$ cat config.mk
export PLATFORM = ihp-sg13g2
export DESIGN_NAME = serial_adder_flat
export DESIGN_NICKNAME = d
export VERILOG_FILES = /design/src/rtl/serial_adder_if.sv /design/src/rtl/serial_adder.sv /design/src/flat_wrapper.sv
export SDC_FILE = /design/constraint.sdc
export NUM_CORES = 1
export LEC_CHECK = 0
export ABC_CLOCK_PERIOD_IN_PS = 1400
export CORE_AREA = 25 25 142 116
export DETAILED_ROUTE_END_ITERATION = 7
export DIE_AREA = 0 0 167 141
export DONT_BUFFER_PORTS = 1
export GPL_TIMING_DRIVEN = 0
export HOLD_SLACK_MARGIN = 0.1
export PLACE_DENSITY = 0.8
export REMOVE_ABC_BUFFERS = 1
export SLEW_MARGIN = 20
export SYNTH_ARGS = -nofsm -noshare
export SYNTH_HDL_FRONTEND = slang
export SYNTH_SLANG_ARGS = --single-unit
$ cat constraint.sdc
create_clock -name clk -period 1.4 [get_ports clk]
set_clock_uncertainty 0.1 [all_clocks]
set_input_delay 0.07 -clock clk [delete_from_list [all_inputs] [get_ports clk]]
set_output_delay 0.07 -clock clk [all_outputs]
set_load 0.05 [all_outputs]
$ cat src/rtl/serial_adder_if.sv
// Handshake and operand/result bundle for serial_adder.
// Latency: none; this file only groups signals.
// Backpressure: none; start is ignored while the adder reports busy.
//
// Ports carried (master = requester, slave = adder):
//   start, a, b, cin   master -> slave   request and operands
//   busy, done         slave  -> master  status (never high together)
//   sum, cout, ovf     slave  -> master  result, valid on done, held afterwards
interface serial_adder_if #(
   parameter int WIDTH = 16
);
   logic             start;
   logic [WIDTH-1:0] a;
   logic [WIDTH-1:0] b;
   logic             cin;
   logic             busy;
   logic             done;
   logic [WIDTH-1:0] sum;
   logic             cout;
   logic             ovf;

   modport master (
      output start, a, b, cin,
      input  busy, done, sum, cout, ovf
   );

   modport slave (
      input  start, a, b, cin,
      output busy, done, sum, cout, ovf
   );
endinterface

$ cat src/rtl/serial_adder.sv
// Multi-cycle adder: sum = a + b + cin, DIGIT bits per clock, with carry-out and signed overflow.
// Latency: N+1 clocks from accepted start to done, where N = WIDTH/DIGIT.
// Backpressure: start is taken only in IDLE or DONE; a start seen while busy is dropped.
//
// Ports:
//   clk   rising-edge clock
//   rst   synchronous active-high reset; aborts any operation in flight
//   io    serial_adder_if.slave: start/a/b/cin in, busy/done/sum/cout/ovf out
module serial_adder #(
   parameter int WIDTH = 16,
   parameter int DIGIT = 1
) (
   input  logic           clk,
   input  logic           rst,
   serial_adder_if.slave  io
);

   localparam int N  = WIDTH / DIGIT;
   localparam int CW = (N > 1) ? $clog2(N) : 1;

   // Catch bad parameter combinations at elaboration.
   if (WIDTH < 1 || DIGIT < 1 || DIGIT > WIDTH || (WIDTH % DIGIT) != 0) begin : g_bad_params
      $error("serial_adder: need 1 <= DIGIT <= WIDTH and WIDTH %% DIGIT == 0 (WIDTH=%0d DIGIT=%0d)",
             WIDTH, DIGIT);
   end

   typedef enum logic [1:0] {
      S_IDLE = 2'd0,
      S_RUN  = 2'd1,
      S_DONE = 2'd2
   } state_t;

   state_t state, state_d;

   // Operand shift registers: the low DIGIT bits are consumed each RUN cycle.
   logic [WIDTH-1:0] opa, opb;
   // Partial sum, filled from the MSB end so it is aligned after N shifts.
   logic [WIDTH-1:0] acc;
   logic             carry;
   logic [CW-1:0]    cnt;
   // Operand sign bits kept aside because the shift registers lose them.
   logic             sa, sb;

   // Visible result registers; only written on the final RUN edge.
   logic [WIDTH-1:0] sum_q;
   logic             cout_q;
   logic             ovf_q;

   logic             accept;
   logic             last;
   logic [DIGIT:0]   dsum;
   logic [WIDTH-1:0] dext;
   logic [WIDTH-1:0] acc_next;

   // ------------------------------------------------------------------
   // Digit slice and accumulator update
   // ------------------------------------------------------------------
   always_comb begin
      dsum     = {1'b0, opa[DIGIT-1:0]} + {1'b0, opb[DIGIT-1:0]} + {{DIGIT{1'b0}}, carry};
      dext     = WIDTH'(dsum[DIGIT-1:0]);
      // Shift-based form stays legal when DIGIT == WIDTH (no zero-width slices).
      acc_next = (acc >> DIGIT) | (dext << (WIDTH - DIGIT));
   end

   assign last   = (state == S_RUN) && (cnt == CW'(N - 1));
   // DONE accepts start exactly like IDLE so back-to-back ops have no bubble.
   assign accept = io.start && ((state == S_IDLE) || (state == S_DONE));

   // ------------------------------------------------------------------
   // FSM: state register
   // ------------------------------------------------------------------
   always_ff @(posedge clk) begin
      if (rst) begin
         state <= S_IDLE;
      end else begin
         state <= state_d;
      end
   end

   // ------------------------------------------------------------------
   // FSM: next-state logic
   // ------------------------------------------------------------------
   always_comb begin
      state_d = state;
      case (state)
         S_IDLE:  if (io.start) state_d = S_RUN;
         S_RUN:   if (last)     state_d = S_DONE;
         S_DONE:  state_d = io.start ? S_RUN : S_IDLE;
         default: state_d = S_IDLE;
      endcase
   end

   // ------------------------------------------------------------------
   // FSM: outputs
   // ------------------------------------------------------------------
   always_comb begin
      io.busy = (state == S_RUN);
      io.done = (state == S_DONE);
      io.sum  = sum_q;
      io.cout = cout_q;
      io.ovf  = ovf_q;
   end

   // ------------------------------------------------------------------
   // Datapath
   // ------------------------------------------------------------------
   always_ff @(posedge clk) begin
      if (rst) begin
         opa    <= '0;
         opb    <= '0;
         acc    <= '0;
         carry  <= 1'b0;
         cnt    <= '0;
         sa     <= 1'b0;
         sb     <= 1'b0;
         sum_q  <= '0;
         cout_q <= 1'b0;
         ovf_q  <= 1'b0;
      end else if (accept) begin
         opa   <= io.a;
         opb   <= io.b;
         carry <= io.cin;
         sa    <= io.a[WIDTH-1];
         sb    <= io.b[WIDTH-1];
         acc   <= '0;
         cnt   <= '0;
      end else if (state == S_RUN) begin
         opa   <= opa >> DIGIT;
         opb   <= opb >> DIGIT;
         acc   <= acc_next;
         carry <= dsum[DIGIT];
         cnt   <= cnt + 1'b1;
         if (last) begin
            sum_q  <= acc_next;
            cout_q <= dsum[DIGIT];
            // Signed overflow: like-signed operands producing an opposite-signed sum.
            ovf_q  <= (sa == sb) && (acc_next[WIDTH-1] != sa);
         end
      end
   end

endmodule

$ cat src/flat_wrapper.sv
// flat-port wrapper written by rule: the top's interface ports become plain ports
module serial_adder_flat 
#(
   parameter int WIDTH = 16,
   parameter int DIGIT = 1
)
  (clk, rst, io_start, io_a, io_b, io_cin, io_busy, io_done, io_sum, io_cout, io_ovf);
  serial_adder_if #(.WIDTH(WIDTH)) io_i ();
  input  logic clk;
  input  logic rst;
  input wire logic [$bits(io_i.start)-1:0] io_start;
  input wire logic [$bits(io_i.a)-1:0] io_a;
  input wire logic [$bits(io_i.b)-1:0] io_b;
  input wire logic [$bits(io_i.cin)-1:0] io_cin;
  output wire logic [$bits(io_i.busy)-1:0] io_busy;
  output wire logic [$bits(io_i.done)-1:0] io_done;
  output wire logic [$bits(io_i.sum)-1:0] io_sum;
  output wire logic [$bits(io_i.cout)-1:0] io_cout;
  output wire logic [$bits(io_i.ovf)-1:0] io_ovf;
  assign io_i.start = io_start;
  assign io_i.a = io_a;
  assign io_i.b = io_b;
  assign io_i.cin = io_cin;
  assign io_busy = io_i.busy;
  assign io_done = io_i.done;
  assign io_sum = io_i.sum;
  assign io_cout = io_i.cout;
  assign io_ovf = io_i.ovf;
  serial_adder #(.WIDTH(WIDTH), .DIGIT(DIGIT)) u_core (.clk(clk), .rst(rst), .io(io_i));
endmodule
# Word-level counts from Yosys, hierarchy flattened
# Cells that the tools add are included.
[word_totals] register_bits=75 in_bits=36 output_inout_bits=20 elab_cells=42
[classes] add_sub_neg=3 eq_ne=7 muxes=10 bitwise_logic=2 n_reduce_logical=9
[ops] cell="two-way mux 16 bit" n=4
[ops] cell="bitwise OR 15 x 16 -> 16 bit" n=1
[ops] cell="case mux 2 bit (3 select lines)" n=1
[ops] cell="adder 4 x 1 -> 4 bit (second input constant)" n=1
[ops] cell="== test 4 bit (second input constant)" n=1
[ops] cell="two-way mux 2 bit" n=2
[ops] cell="logical AND 1 bit" n=3
[ops] cell="two-way mux 1 bit" n=3
[ops] cell="AND reduction 3 bit" n=1
[ops] cell="adder 1 x 1 -> 2 bit" n=1
[ops] cell="adder 2 x 1 -> 2 bit" n=1
[ops] cell="== test 2 x 1 -> 1 bit (second input constant)" n=1
[ops] cell="== test 2 bit (second input constant)" n=1
[ops] cell="zero test 2 bit" n=1
[ops] cell="inequality test 2 x 1 -> 1 bit (second input constant)" n=1
[ops] cell="inequality test 2 bit (second input constant)" n=1
[ops] cell="AND reduction 2 bit" n=1
[ops] cell="nonzero test 2 bit" n=1
[ops] cell="OR reduction 2 bit" n=1
[ops] cell="== test 1 bit" n=1
[ops] cell="logical OR 1 bit" n=1
[ops] cell="inequality test 1 bit" n=1
[ops] cell="inverter 1 bit" n=1

# Longest topological paths before layout
# Gate-level depths: netlist of the first run.
[logic_depth] word_depth=5 mapped_depth=7 ltp_nobuf=5

# Worst setup path after synthesis of the first run
# Ideal clock, no wire load.
[synth_timing] kind="register to register" startpoint="reg u_core.state[0]" endpoint="reg u_core.state[0]" setup_time_ps=122 arrival_time_ps=843 required_time_ps=1178 path_slack_ps=334 stages_incl_launch_ff=8 n_path_buf=3 period_less_slack_ps=1066 cell_sequence="dfrbpq_1 nand2b_1 buf_8 inv_4 buf_4 buf_2 a21oi_1 nor2_1"
[synth_between] elab_chain_cells=4 word_cells_on_any_way=8
[synth_rtl] item="start, declared" line="serial_adder.sv:33" rtl="state_t state, state_d;"
[synth_rtl] item="start signal, assigned" line="serial_adder.sv:76" rtl="state <= state_d;"
[synth_rtl] item="== test 2 x 1 -> 1 bit *"
[synth_rtl] item="via io_busy" line="flat_wrapper.sv:15" rtl="output wire logic [$bits(io_i.busy)-1:0] io_busy;"
[synth_rtl] item="logical AND 1 bit" line="serial_adder.sv:65" rtl="assign last = (state == S_RUN) && (cnt == CW'(N - 1));"
[synth_rtl] item="inequality test 2 x 1 -> 1 bit (no line)"
[synth_rtl] item="AND reduction 2 bit (no line)"
# The timed path passes the listed nets; every way through them passes the cells marked *.
# A chain may end at the register's enable or synchronous reset.

# Worst setup path after layout of the first run
[layout_timing] startpoint="reg u_core.state[1]" endpoint="reg u_core.opb[10]"
[layout_between] elab_chain_cells=4 word_cells_on_any_way=7
[layout_rtl] item="== test 2 bit / zero test 2 bit (equally long branches)" line="serial_adder.sv:67" rtl="assign accept = io.start && ((state == S_IDLE) || (state == S_DONE));"
[layout_rtl] item="logical OR 1 bit" line="serial_adder.sv:67"
[layout_rtl] item="logical AND 1 bit" line="serial_adder.sv:67"
[layout_rtl] item="two-way mux 16 bit / nonzero test 2 bit (equally long branches)"
[layout_rtl] item="end signal, assigned" line="serial_adder.sv:121" rtl="opb <= io.b;"
[layout_rtl] item="end signal, assigned" line="serial_adder.sv:129" rtl="opb <= opb >> DIGIT;"
[layout_rtl] item="end, declared" line="serial_adder.sv:36" rtl="logic [WIDTH-1:0] opa, opb;"
# Several ways; a longest one is shown, not always the timed one.

==> metrics.md, run 1 <==
| Metric | Value |
|---|---|
| Final-report setup violation count | `0` |
| Max_cap viols | `0` |
| Psw | `approximately 0.78 mW` |
| Switching part of the total | `16.3%` |
| Crit path launch type | `flop` |
| Comb power frac | `8.2%` |
| Max Buffers Root-to-Sink | `2` |
| Fin cells | `approximately 480` |
| DRT Pass-1 Iters | `4` |
| Ratio of cells with drive above 1 in the final layout | `16.3%` |
| Die height | `141 µm` |
| WP data arrival | `1.45 ns` |
| # clock sinks | `74` |
| Worst-margin pin slew | `0.515 ns` |
| CP max FO | `8` |
| Vias in the first global route | `2647` |
| Synthesized area | `approximately 6100 µm²` |
| Hpwl dp | `a little under 8 mm` |
| CTS tree | `done` |
| Post-route ant nets | `0` |
| Core area | `10100 µm²` |
| Reg-to-reg slack, setup | `roughly 0.057 ns` |
| Final Power | `~4.8 mW` |
| Syn_area_per_cell | `approximately 18 µm²` |
| Hold Violations, Final | `0` |
| Place WS | `-0.871 ns` |
| Tcrit/Tclk final | `95.9%` |
| Hold EP | `u_core.opa[15]` |
| H-tree Lvls | `4` |
| First-pass GRT wire length | `17.0 mm` |
| Most frequent cells in the layout | `nand2_1 (79), tiehi (74), dfrbpq_1 (72), a21oi_1 (51), dlygate4sd3_1 (37)` |
| Area after DPL | `6530 µm²` |
| Max-fanout violation count | `2` |
| Most used cell, CP | `buf_8` |
| Relative slew slack | `between 70 and 80%` |
| Clk pwr share | `29.7%` |
| Critical Path RT | `1.50 ns` |
| WHS Path Cells | `3` |
| Cell count after placement | `415` |
| Largest net degree at the start of global routing | `56` |
| Fin area | `7980 µm²` |
| Flop pwr share | `62.1%` |
| DR vias/cell | `5.72` |
| Row Count | `23` |
| Cell Pwr Density | `602 nW/µm²` |
| Initial core utilization | `60.2%` |
| Worst setup EP type | `flop` |
| Seq cells post-synth | `74` |
| Seq/Total Area, Yosys | `between 50% and 60%` |
| Worst Hold Margin | `0.147 ns` |
| Die width | `approximately 170 µm` |
| Int Pwr | `about 4 mW` |
| Port Buf Inserts | `0` |
| Lkg Pwr | `198 nW` |
| Max IR drop VDD | `6310 µV` |
| Most common cell after layout, fill and taps aside | `nand2_1` |
| Max frequency | `0.745 GHz` |
| Final WS setup | `about 0.057 ns` |
| Setup CP Type | `reg2reg` |
| GPL Wtd Cong | `0.475` |
| # IOs | `56` |
| Worst-skew pair later-pin latency | `between 0.3 and 0.4 ns` |
| N_taps | `0` |
| ANT cells | `0` |
| Critical path's largest stage delay | `roughly 0.2 ns` |
| Status | `complete, but fails checks` |
| Clock Tree Root | `buf_4` |
| Post-layout min period | `1.34 ns` |
| Grt total ovfl | `0` |
| Nets | `511` |
| Crit-path cells | `nand2b_2, buf_16, inv_8, buf_16, buf_8, nor2_2, buf_8, buf_8, nand2_1, a21oi_1` |
| Aggregate routed wire length | `approximately 12 mm` |
| Slew Limit Fails | `0` |
| Slowest cell on the critical path | `dfrbpq_2` |
| RR Startpoint | `u_core.state[1]` |
| Total of warnings raised by yosys | `1` |
| Synthesized instance count | `336` |
| Final Core Density | `79.0%` |
| Violated checks | `fanout limit` |
| Hold Crit Class | `in2reg` |
| Total global-route track usage | `6.39%` |
| Via count | `2741` |
| Antenna violations before repair | `0` |
| Setup TNS | `0 ns` |
| Clock transition at path regs | `~0.03 ns` |
| Hold Startpoint | `io_a[15]` |
| Area grow syn2layout | `31.3%` |
| Die Area | `23500 µm²` |
| R2R depth | `10` |
| Synth cell types | `27` |
| Capture point of the worst reg-to-reg path | `u_core.opb[10]` |
| Num CTS Buffers | `17` |
| Avg WL per Cell | `24.9 µm` |
| # DRC | `0` |
| Initial DRC Count | `194` |
-- flip-flops by register name, indices dropped and copies added (netlist names) --
signal and flops:
u_core.carry 1, u_core.io.cout 1, u_core.opa 16, u_core.opb 16, u_core.io.sum 16, u_core.sa 1, u_core.sb 1, u_core.acc 15
u_core.io.ovf 1, u_core.state 2, u_core.cnt 4
-- layout make-up --
type	instances	area, µm²
tie	74	537
inverter	2	23.6
timing repair buffer	72	1140
multi-input combinational	234	2230
clock inverter	6	32.7
fill	368	2120
sequential	74	3630
clock buffer	17	392
-- worst max-delay path by stage --
| stage | from | endpoint | slack, ns |
|---|---|---|---|
| floorplan | u_core.state[0] | u_core.opa[0] | -0.36 |
| global placement | u_core.state[0] | u_core.opb[3] | -1.02 |
| detailed placement | u_core.state[1] | u_core.opa[8] | -0.87 |
| CTS | u_core.state[1] | u_core.opa[4] | 0.004 |
| global route | u_core.state[1] | u_core.opb[10] | -0.05 |
| finish | u_core.state[1] | u_core.opb[10] | 0.06 |
-- worst max-delay path, delay by kind of cell, from the launching register on --
| family | cells | cell delay [ns] |
|---|---|---|
| buffers and inverters | 6 | 0.47 |
| AO/OA/AOI/OAI | 1 | 0.10 |
| AND/OR/NAND/NOR | 3 | 0.34 |
| flip-flops | 1 | 0.20 |
-- Yosys cell counts --
| master | count | area, µm² |
|---|---|---|
| a21o_1 | 1 | 12.7 |
| or2_1 | 2 | 18.1 |
| a21oi_1 | 60 | 544 |
| nor2_1 | 6 | 43.5 |
| inv_4 | 1 | 10.9 |
| xnor2_1 | 3 | 43.5 |
| buf_2 | 4 | 36.3 |
| or2_2 | 1 | 10.9 |
| o21ai_1 | 5 | 45.4 |
| buf_1 | 13 | 94.3 |
| xor2_1 | 3 | 43.5 |
| nand2b_1 | 3 | 27.2 |
| nand4_1 | 2 | 21.8 |
| nand2_1 | 91 | 660 |
| buf_8 | 6 | 142 |
| nand2_2 | 9 | 98.0 |
| buf_4 | 2 | 29.0 |
| dfrbpq_1 | 74 | 3630 |
| a21oi_2 | 9 | 131 |
| nand3_1 | 1 | 9.07 |
| and2_1 | 1 | 9.07 |
| inv_1 | 1 | 5.44 |
| nor2_2 | 2 | 21.8 |
| a22oi_1 | 30 | 325 |
| tiehi | 1 | 7.26 |
| mux2_1 | 2 | 36.3 |
| nor2b_1 | 3 | 27.2 |
-- routing by layer --
metal / track usage (%) / routed length [µm]
Metal2: 16.5 / 6650
Metal4: 0 / 418
Metal3: 9.87 / 4850
Metal5: 0 / 0
-- power by group through the flow --
| stage | logic, mW | registers [mW] | clock network [mW] |
|---|---|---|---|
| 2_1_floorplan | 0.142 | 3.00 | 0 |
| 3_3_place_gp | 0.176 | 3.00 | 0 |
| 3_5_place_dp | 0.204 | 3.01 | 0 |
| 4_1_cts | 0.264 | 2.98 | 1.46 |
| 5_1_grt | 0.426 | 2.99 | 1.54 |
| 6_report | 0.392 | 2.98 | 1.43 |
-- kinds of logic after synthesis --
| family | Yosys count | share of synthesized area (%) |
|---|---|---|
| DFF | 74 | 59.6 |
| and+or+nand+nor | 121 | 15.6 |
| xor gates and xnor gates | 6 | 1.43 |
| AOI/OAI and AO/OA | 105 | 17.4 |
| buffers and inverters | 27 | 5.22 |
| muxes | 2 | 0.597 |
| other | 1 | 0.119 |
-- what timing repair did --
item | in CTS | in global routing
hold buffers | 3 | 35
hold endpoints to repair | 66 | 63
cloned | 0 | 0
pin swaps | 1 | 9
setup endpoints to repair | 70 | 48
setup buffers | 5 | 1
gates resized for setup | 31 | 31
Note: power is estimated with default switching activity, not from simulation.
==> inputs of run 2 (changes only) <==
Settings changed: ABC_CLOCK_PERIOD_IN_PS 1400 to 1600, CORE_AREA 25 25 142 116 to 25 25 140 115, DIE_AREA 0 0 167 141 to 0 0 165 140, HOLD_SLACK_MARGIN 0.1 to unset, MAX_ROUTING_LAYER set to Metal4, PLACE_DENSITY 0.8 to 0.82.
Clock period 1.4 ns to 1.6 ns, I/O delays scaled along.
==> run 2 against run 1 <==
Against the previous run: maximum frequency fell by 15%; critical path depth fell by 1; global-route usage rose by 2.9 points; utilization fell by 0.55 points; wire length rose by 7.5%; the run ends with hold timing, fanout limit unresolved; highest routed layer unchanged.
==> metrics.md, run 2 (synthesis results as in run 1) <==
| Metric | Value |
|---|---|
| Status | `complete, but fails checks` |
| Violated checks | `hold timing, fanout limit` |
| Critical path's largest stage delay | `around 0.20 ns` |
| Final-report setup violation count | `0` |
| Max-fanout violation count | `2` |
| Port Buf Inserts | `0` |
| Clock transition at path regs | `around 0.030 ns` |
| CTS tree | `done` |
| Worst-skew pair later-pin latency | `0.34 ns` |
| DR vias/cell | `5.89` |
| Slew Limit Fails | `0` |
| Hold Crit Class | `in2reg` |
| R2R depth | `9` |
| Cell Pwr Density | `535 nW/µm²` |
| Slowest cell on the critical path | `dfrbpq_1` |
| Relative slew slack | `79.3%` |
| N_taps | `0` |
| Core area | `9930 µm²` |
| Setup CP Type | `reg2reg` |
| Most common cell after layout, fill and taps aside | `nand2_1` |
| Die width | `~170 µm` |
| Antenna violations before repair | `0` |
| Max frequency | `0.630 GHz` |
| Nets | `511` |
| Fin area | `~8000 µm²` |
| # clock sinks | `74` |
| Total global-route track usage | `9.25%` |
| Hold Startpoint | `rst` |
| Crit-path cells | `nand2b_2, buf_4, inv_4, buf_1, buf_4, buf_1, buf_2, a22oi_1, a21oi_1` |
| Aggregate routed wire length | `12.8 mm` |
| Lkg Pwr | `around 200 nW` |
| Worst path top cell family by delay | `buffers and inverters` |
| Max Buffers Root-to-Sink | `2` |
| Worst setup EP type | `flop` |
| Hpwl dp | `8.13 mm` |
| CP bufs+invs | `6` |
| Die Area | `around 23000 µm²` |
| WP data arrival | `1.69 ns` |
| Worst-margin pin slew | `0.518 ns` |
| WHS Path Cells | `4` |
| GPL Wtd Cong | `0.583` |
| Row Count | `23` |
| Post-route ant nets | `0` |
| Initial DRC Count | `219` |
| Largest net degree at the start of global routing | `56` |
| Num CTS Buffers | `17` |
| RSZ-0062 raised after global routing | `yes` |
| Place WS | `-0.254 ns` |
| Initial core utilization | `61.2%` |
| Max_cap viols | `0` |
| Tcrit/Tclk final | `99.2%` |
| Reg-to-reg slack, setup | `about 0.013 ns` |
| DRT Pass-1 Iters | `4` |
| # DRC | `0` |
| Ratio of cells with drive above 1 in the final layout | `12.3%` |
| Area grow syn2layout | `28.2%` |
| Via count | `2821` |
| Postcts setup bufs | `0` |
| Grt total ovfl | `0` |
| RR Startpoint | `u_core.state[1]` |
| CP startpoint | `u_core.state[1]` |
| Hold EP | `u_core.io.sum[15]` |
| Final WS setup | `0.0126 ns` |
| Post-layout min period | `between 1.5 and 2 ns` |
| Capture point of the worst reg-to-reg path | `u_core.opa[3]` |
| Hold Violations, Final | `49` |
| Final Core Density | `78.5%` |
| Worst Hold Margin | `-0.0594 ns` |
| # IOs | `56` |
| Area after DPL | `6530 µm²` |
| Clock Tree Root | `buf_4` |
| Avg WL per Cell | `roughly 27 µm` |
| Critical Path RT | `between 1.5 and 2 ns` |
| H-tree Lvls | `4` |
| Crit path launch type | `flop` |
| CP max FO | `8` |
| First-pass GRT wire length | `17.2 mm` |
| Vias in the first global route | `about 2600` |
| Most frequent cells in the layout | `nand2_1 (91), dfrbpq_1 (74), tiehi (74), a21oi_1 (60), dlygate4sd3_1 (39)` |
| ANT cells | `0` |
| Max IR drop VDD | `5130 µV` |
| Die height | `140 µm` |
[run 2: changes by cell type in the layout (fill, tap and decap cells not counted), sizes merged]
cell / previous run / this run
buf: 52 / 50
dlygate4sd3: 37 / 39
[run 2: worst max path at each step]
stage,end,slack (ns),cells after the start
3_3_place_gp,u_core.opa[14],-0.84,4
5_1_grt,u_core.opa[3],-0.09,9
4_1_cts,u_core.opb[6],0.007,9
3_5_place_dp,u_core.opa[12],-0.25,11
6_report,u_core.opa[3],0.01,9
2_1_floorplan,u_core.opa[0],-0.16,4
[run 2: tightest hold or removal path, cell delays in order]
cell and delay [ns]:
buf_16 0.05, buf_16 0.06, buf_16 0.10, a21oi_2 0.04
[run 2: per-layer routing]
| layer | track usage, % | part of all wire [%] | up-vias | wire length (µm) |
|---|---|---|---|---|
| Metal4 | 0 | 5.7 | 0 | 736 |
| Metal1 | - | - | 1412 | - |
| Metal2 | 17.6 | 56 | 1306 | 7150 |
| Metal3 | 9.92 | 38 | 103 | 4920 |
| Metal5 | - | 0 | - | 0 |
[run 2: report_power, final]
group	switching (mW)	internal (mW)	total (mW)
Clock	0.498	0.765	1.26
Sequential	0.0293	2.58	2.61
Combinational	0.161	0.138	0.299
Total	0.688	3.48	4.17
[run 2: timing repair]
action	CTS	global route
hold buffers	7	35
setup endpoints to repair	33	36
resized for setup	10	13
pin swaps	0	0
hold endpoints to repair	58	49
[run 2: per-stage QoR]
stage / TNS, ns / std cells / total power [mW]
after floorplan: -4.96 / 384 / 2.75
after global placement: -38.08 / 384 / 2.78
after detailed placement: -4.12 / 415 / 2.81
after CTS: 0 / 445 / 4.07
after global routing: -0.340 / 479 / 4.29
final: 0 / 479 / 4.17
[run 2: cell type report]
| type | count | area [µm²] |
|---|---|---|
| flip-flops and latches | 74 | 3630 |
| fillers | 345 | 2140 |
| multi-input cells | 234 | 2140 |
| repair buffers | 72 | 1060 |
| tie cells | 74 | 537 |
| clock buffers | 17 | 392 |
| clock inverters | 6 | 32.7 |
| inverters | 2 | 16.3 |
==> inputs of run 3 (changes only) <==
Settings changed: ABC_CLOCK_PERIOD_IN_PS 1600 to 2100, CTS_BUF_LIST set to sg13g2_buf_4 sg13g2_buf_8, CTS_CLUSTER_SIZE set to 7.
Clock period 1.6 ns to 2.1 ns, I/O delays scaled along.
==> run 3 against run 2 <==
Against the previous run: the flow finishes with violations (fanout limit); sequential cell count is the same; cell count increased by 0.63%; die area stayed put; critical endpoint is now u_core.opa[12]; largest cell class unchanged; utilization fell by 2.0 points.
==> metrics.md, run 3 (synthesis results as in run 1) <==
| Metric | Value |
|---|---|
| Status | `complete, but fails checks` |
| Violated checks | `fanout limit` |
| Row Count | `23` |
| ANT cells | `0` |
| Area after DPL | `around 6500 µm²` |
| CP bufs+invs | `7` |
| Max Buffers Root-to-Sink | `2` |
| Postcts setup bufs | `0` |
| Die height | `between 100 and 150 µm` |
| Core area | `9930 µm²` |
| Crit-path cells | `nand2b_1, buf_1, inv_4, buf_1, buf_1, nor2_2, buf_1, buf_1, buf_1, nand2_1, a21oi_1` |
| Tcrit/Tclk final | `89.2%` |
| Hold Violations, Final | `0` |
| Most used cell, CP | `buf_1` |
| Hpwl dp | `8.13 mm` |
| Hold Crit Class | `in2reg` |
| Slowest cell on the critical path | `dfrbpq_1` |
| Int Pwr | `2.63 mW` |
| Antenna violations before repair | `0` |
| Most frequent cells in the layout | `nand2_1 (91), dfrbpq_1 (74), tiehi (74), a21oi_1 (60), buf_1 (40)` |
| Num CTS Buffers | `17` |
| Total global-route track usage | `9.69%` |
| Worst setup EP type | `flop` |
| Worst path top cell family by delay | `buffers and inverters` |
| Slew Limit Fails | `0` |
| Worst Hold Margin | `0.0350 ns` |
| Final-report setup violation count | `0` |
| Largest net degree at the start of global routing | `56` |
| Avg WL per Cell | `between 20 and 25 µm` |
| Grt total ovfl | `0` |
| Fin cells | `482` |
| Initial core utilization | `between 60 and 70%` |
| Relative slew slack | `80.2%` |
| Critical Path RT | `approximately 2.2 ns` |
| Nets | `514` |
| # DRC | `0` |
| CP max FO | `8` |
| Register area | `3630 µm²` |
| First-pass GRT wire length | `approximately 18 mm` |
| Worst-margin pin slew | `0.496 ns` |
| H-tree Lvls | `4` |
| # clock sinks | `74` |
| Worst-skew pair later-pin latency | `0.34 ns` |
| Multi-input logic area | `approximately 2100 µm²` |
| RSZ-0062 raised after global routing | `no` |
| Vias in the first global route | `2735` |
| Reg-to-reg slack, setup | `roughly 0.23 ns` |
| N_taps | `0` |
| Setup CP Type | `reg2reg` |
| Ratio of cells with drive above 1 in the final layout | `8.09%` |
| Post-layout min period | `1.87 ns` |
| GPL Wtd Cong | `0.583` |
| Die Area | `~23000 µm²` |
| Final Core Density | `76.5%` |
| Post-route ant nets | `0` |
| Max-fanout violation count | `1` |
| Fin area | `between 7000 and 8000 µm²` |
| Most common cell after layout, fill and taps aside | `nand2_1` |
| Area grow syn2layout | `24.9%` |
| Cell Pwr Density | `413 nW/µm²` |
| Clock Tree Root | `buf_4` |
| Clk pwr share | `30.3%` |
| Clock transition at path regs | `~0.030 ns` |
| WP data arrival | `1.98 ns` |
| Filler Cell Count | `384` |
| Cell count after placement | `about 420` |
| Place WS | `0.246 ns` |
| Critical path's largest stage delay | `0.21 ns` |
| Max_cap viols | `0` |
| Flop pwr share | `63.4%` |
| Crit path launch type | `flop` |
| Max frequency | `0.534 GHz` |
| Psw | `between 0.5 and 0.6 mW` |
| CTS tree | `done` |
| DR vias/cell | `5.61` |
| Comb power frac | `6.3%` |
| Switching part of the total | `16.1%` |
| Max IR drop VDD | `4150 µV` |
| DRT Pass-1 Iters | `4` |
| Lkg Pwr | `198 nW` |
| Via count | `approximately 2700` |
| Die width | `165 µm` |
| Aggregate routed wire length | `11.7 mm` |
| Final WS setup | `0.228 ns` |
| Port Buf Inserts | `0` |
| # IOs | `56` |
| Initial DRC Count | `just under 200` |
[run 3: changes by cell type in the layout (fill, tap and decap cells not counted)]
cell	before	now
buf_1	14	40
buf_16	3	0
buf_2	11	0
buf_4	5	1
buf_8	17	16
dlygate4sd3_1	39	35
nand2b_1	2	3
nand2b_2	1	0
[run 3: cell type report]
type	instances	share of cell area, %
inverters	2	0.215
multi-input cells	234	28.0
clock buffers	17	5.16
flip-flops and latches	74	47.7
clock inverters	6	0.430
tie cells	74	7.07
repair buffers	75	11.3
[run 3: routing by layer]
layer | vias to the layer above | global-route usage, % | wire length (µm)
Metal5 | - | - | 0
Metal4 | 0 | 0 | 480
Metal3 | 80 | 9.94 | 4460
Metal2 | 1203 | 19.1 | 6710
Metal1 | 1423 | - | -
[run 3: repair_timing]
item | CTS | global route
hold endpoints to repair | 56 | 0
gates resized for setup | 0 | 0
hold buffers | 35 | 0
[run 3: worst register-to-register path: stages, from the launching register on]
cell and delay [ns]:
dfrbpq_1 0.21, nand2b_1 0.13, buf_1 0.21, inv_4 0.04, buf_1 0.11, buf_1 0.17
nor2_2 0.08, buf_1 0.12, buf_1 0.20, buf_1 0.20, nand2_1 0.09, a21oi_1 0.09
[run 3: path summary, 6_finish.rpt]
check | startpoint | cells past startpoint | endpoint
worst min-delay path | io_start | 4 | u_core.opb[0]
worst max-delay path | u_core.state[1] | 11 | u_core.opa[12]
worst max register to register | u_core.state[1] | 11 | u_core.opa[12]
worst min register to register | u_core.opa[9] | 2 | u_core.opa[9]
[run 3: power groups by stage]
stage | registers (mW) | logic [mW] | clock network [mW]
finish | 1.99 | 0.198 | 0.951
global route | 1.99 | 0.220 | 1.02
CTS | 1.99 | 0.192 | 0.963
detailed placement | 2.01 | 0.137 | 0
global placement | 2.00 | 0.118 | 0
floorplan | 2.00 | 0.0947 | 0
[run 3: metrics by stage]
stage	total power [mW]	TNS (ns)
after floorplan	2.09	0
after global placement	2.12	-11.14
after detailed placement	2.14	0
after CTS	3.14	0
after global routing	3.23	0
final	3.14	0
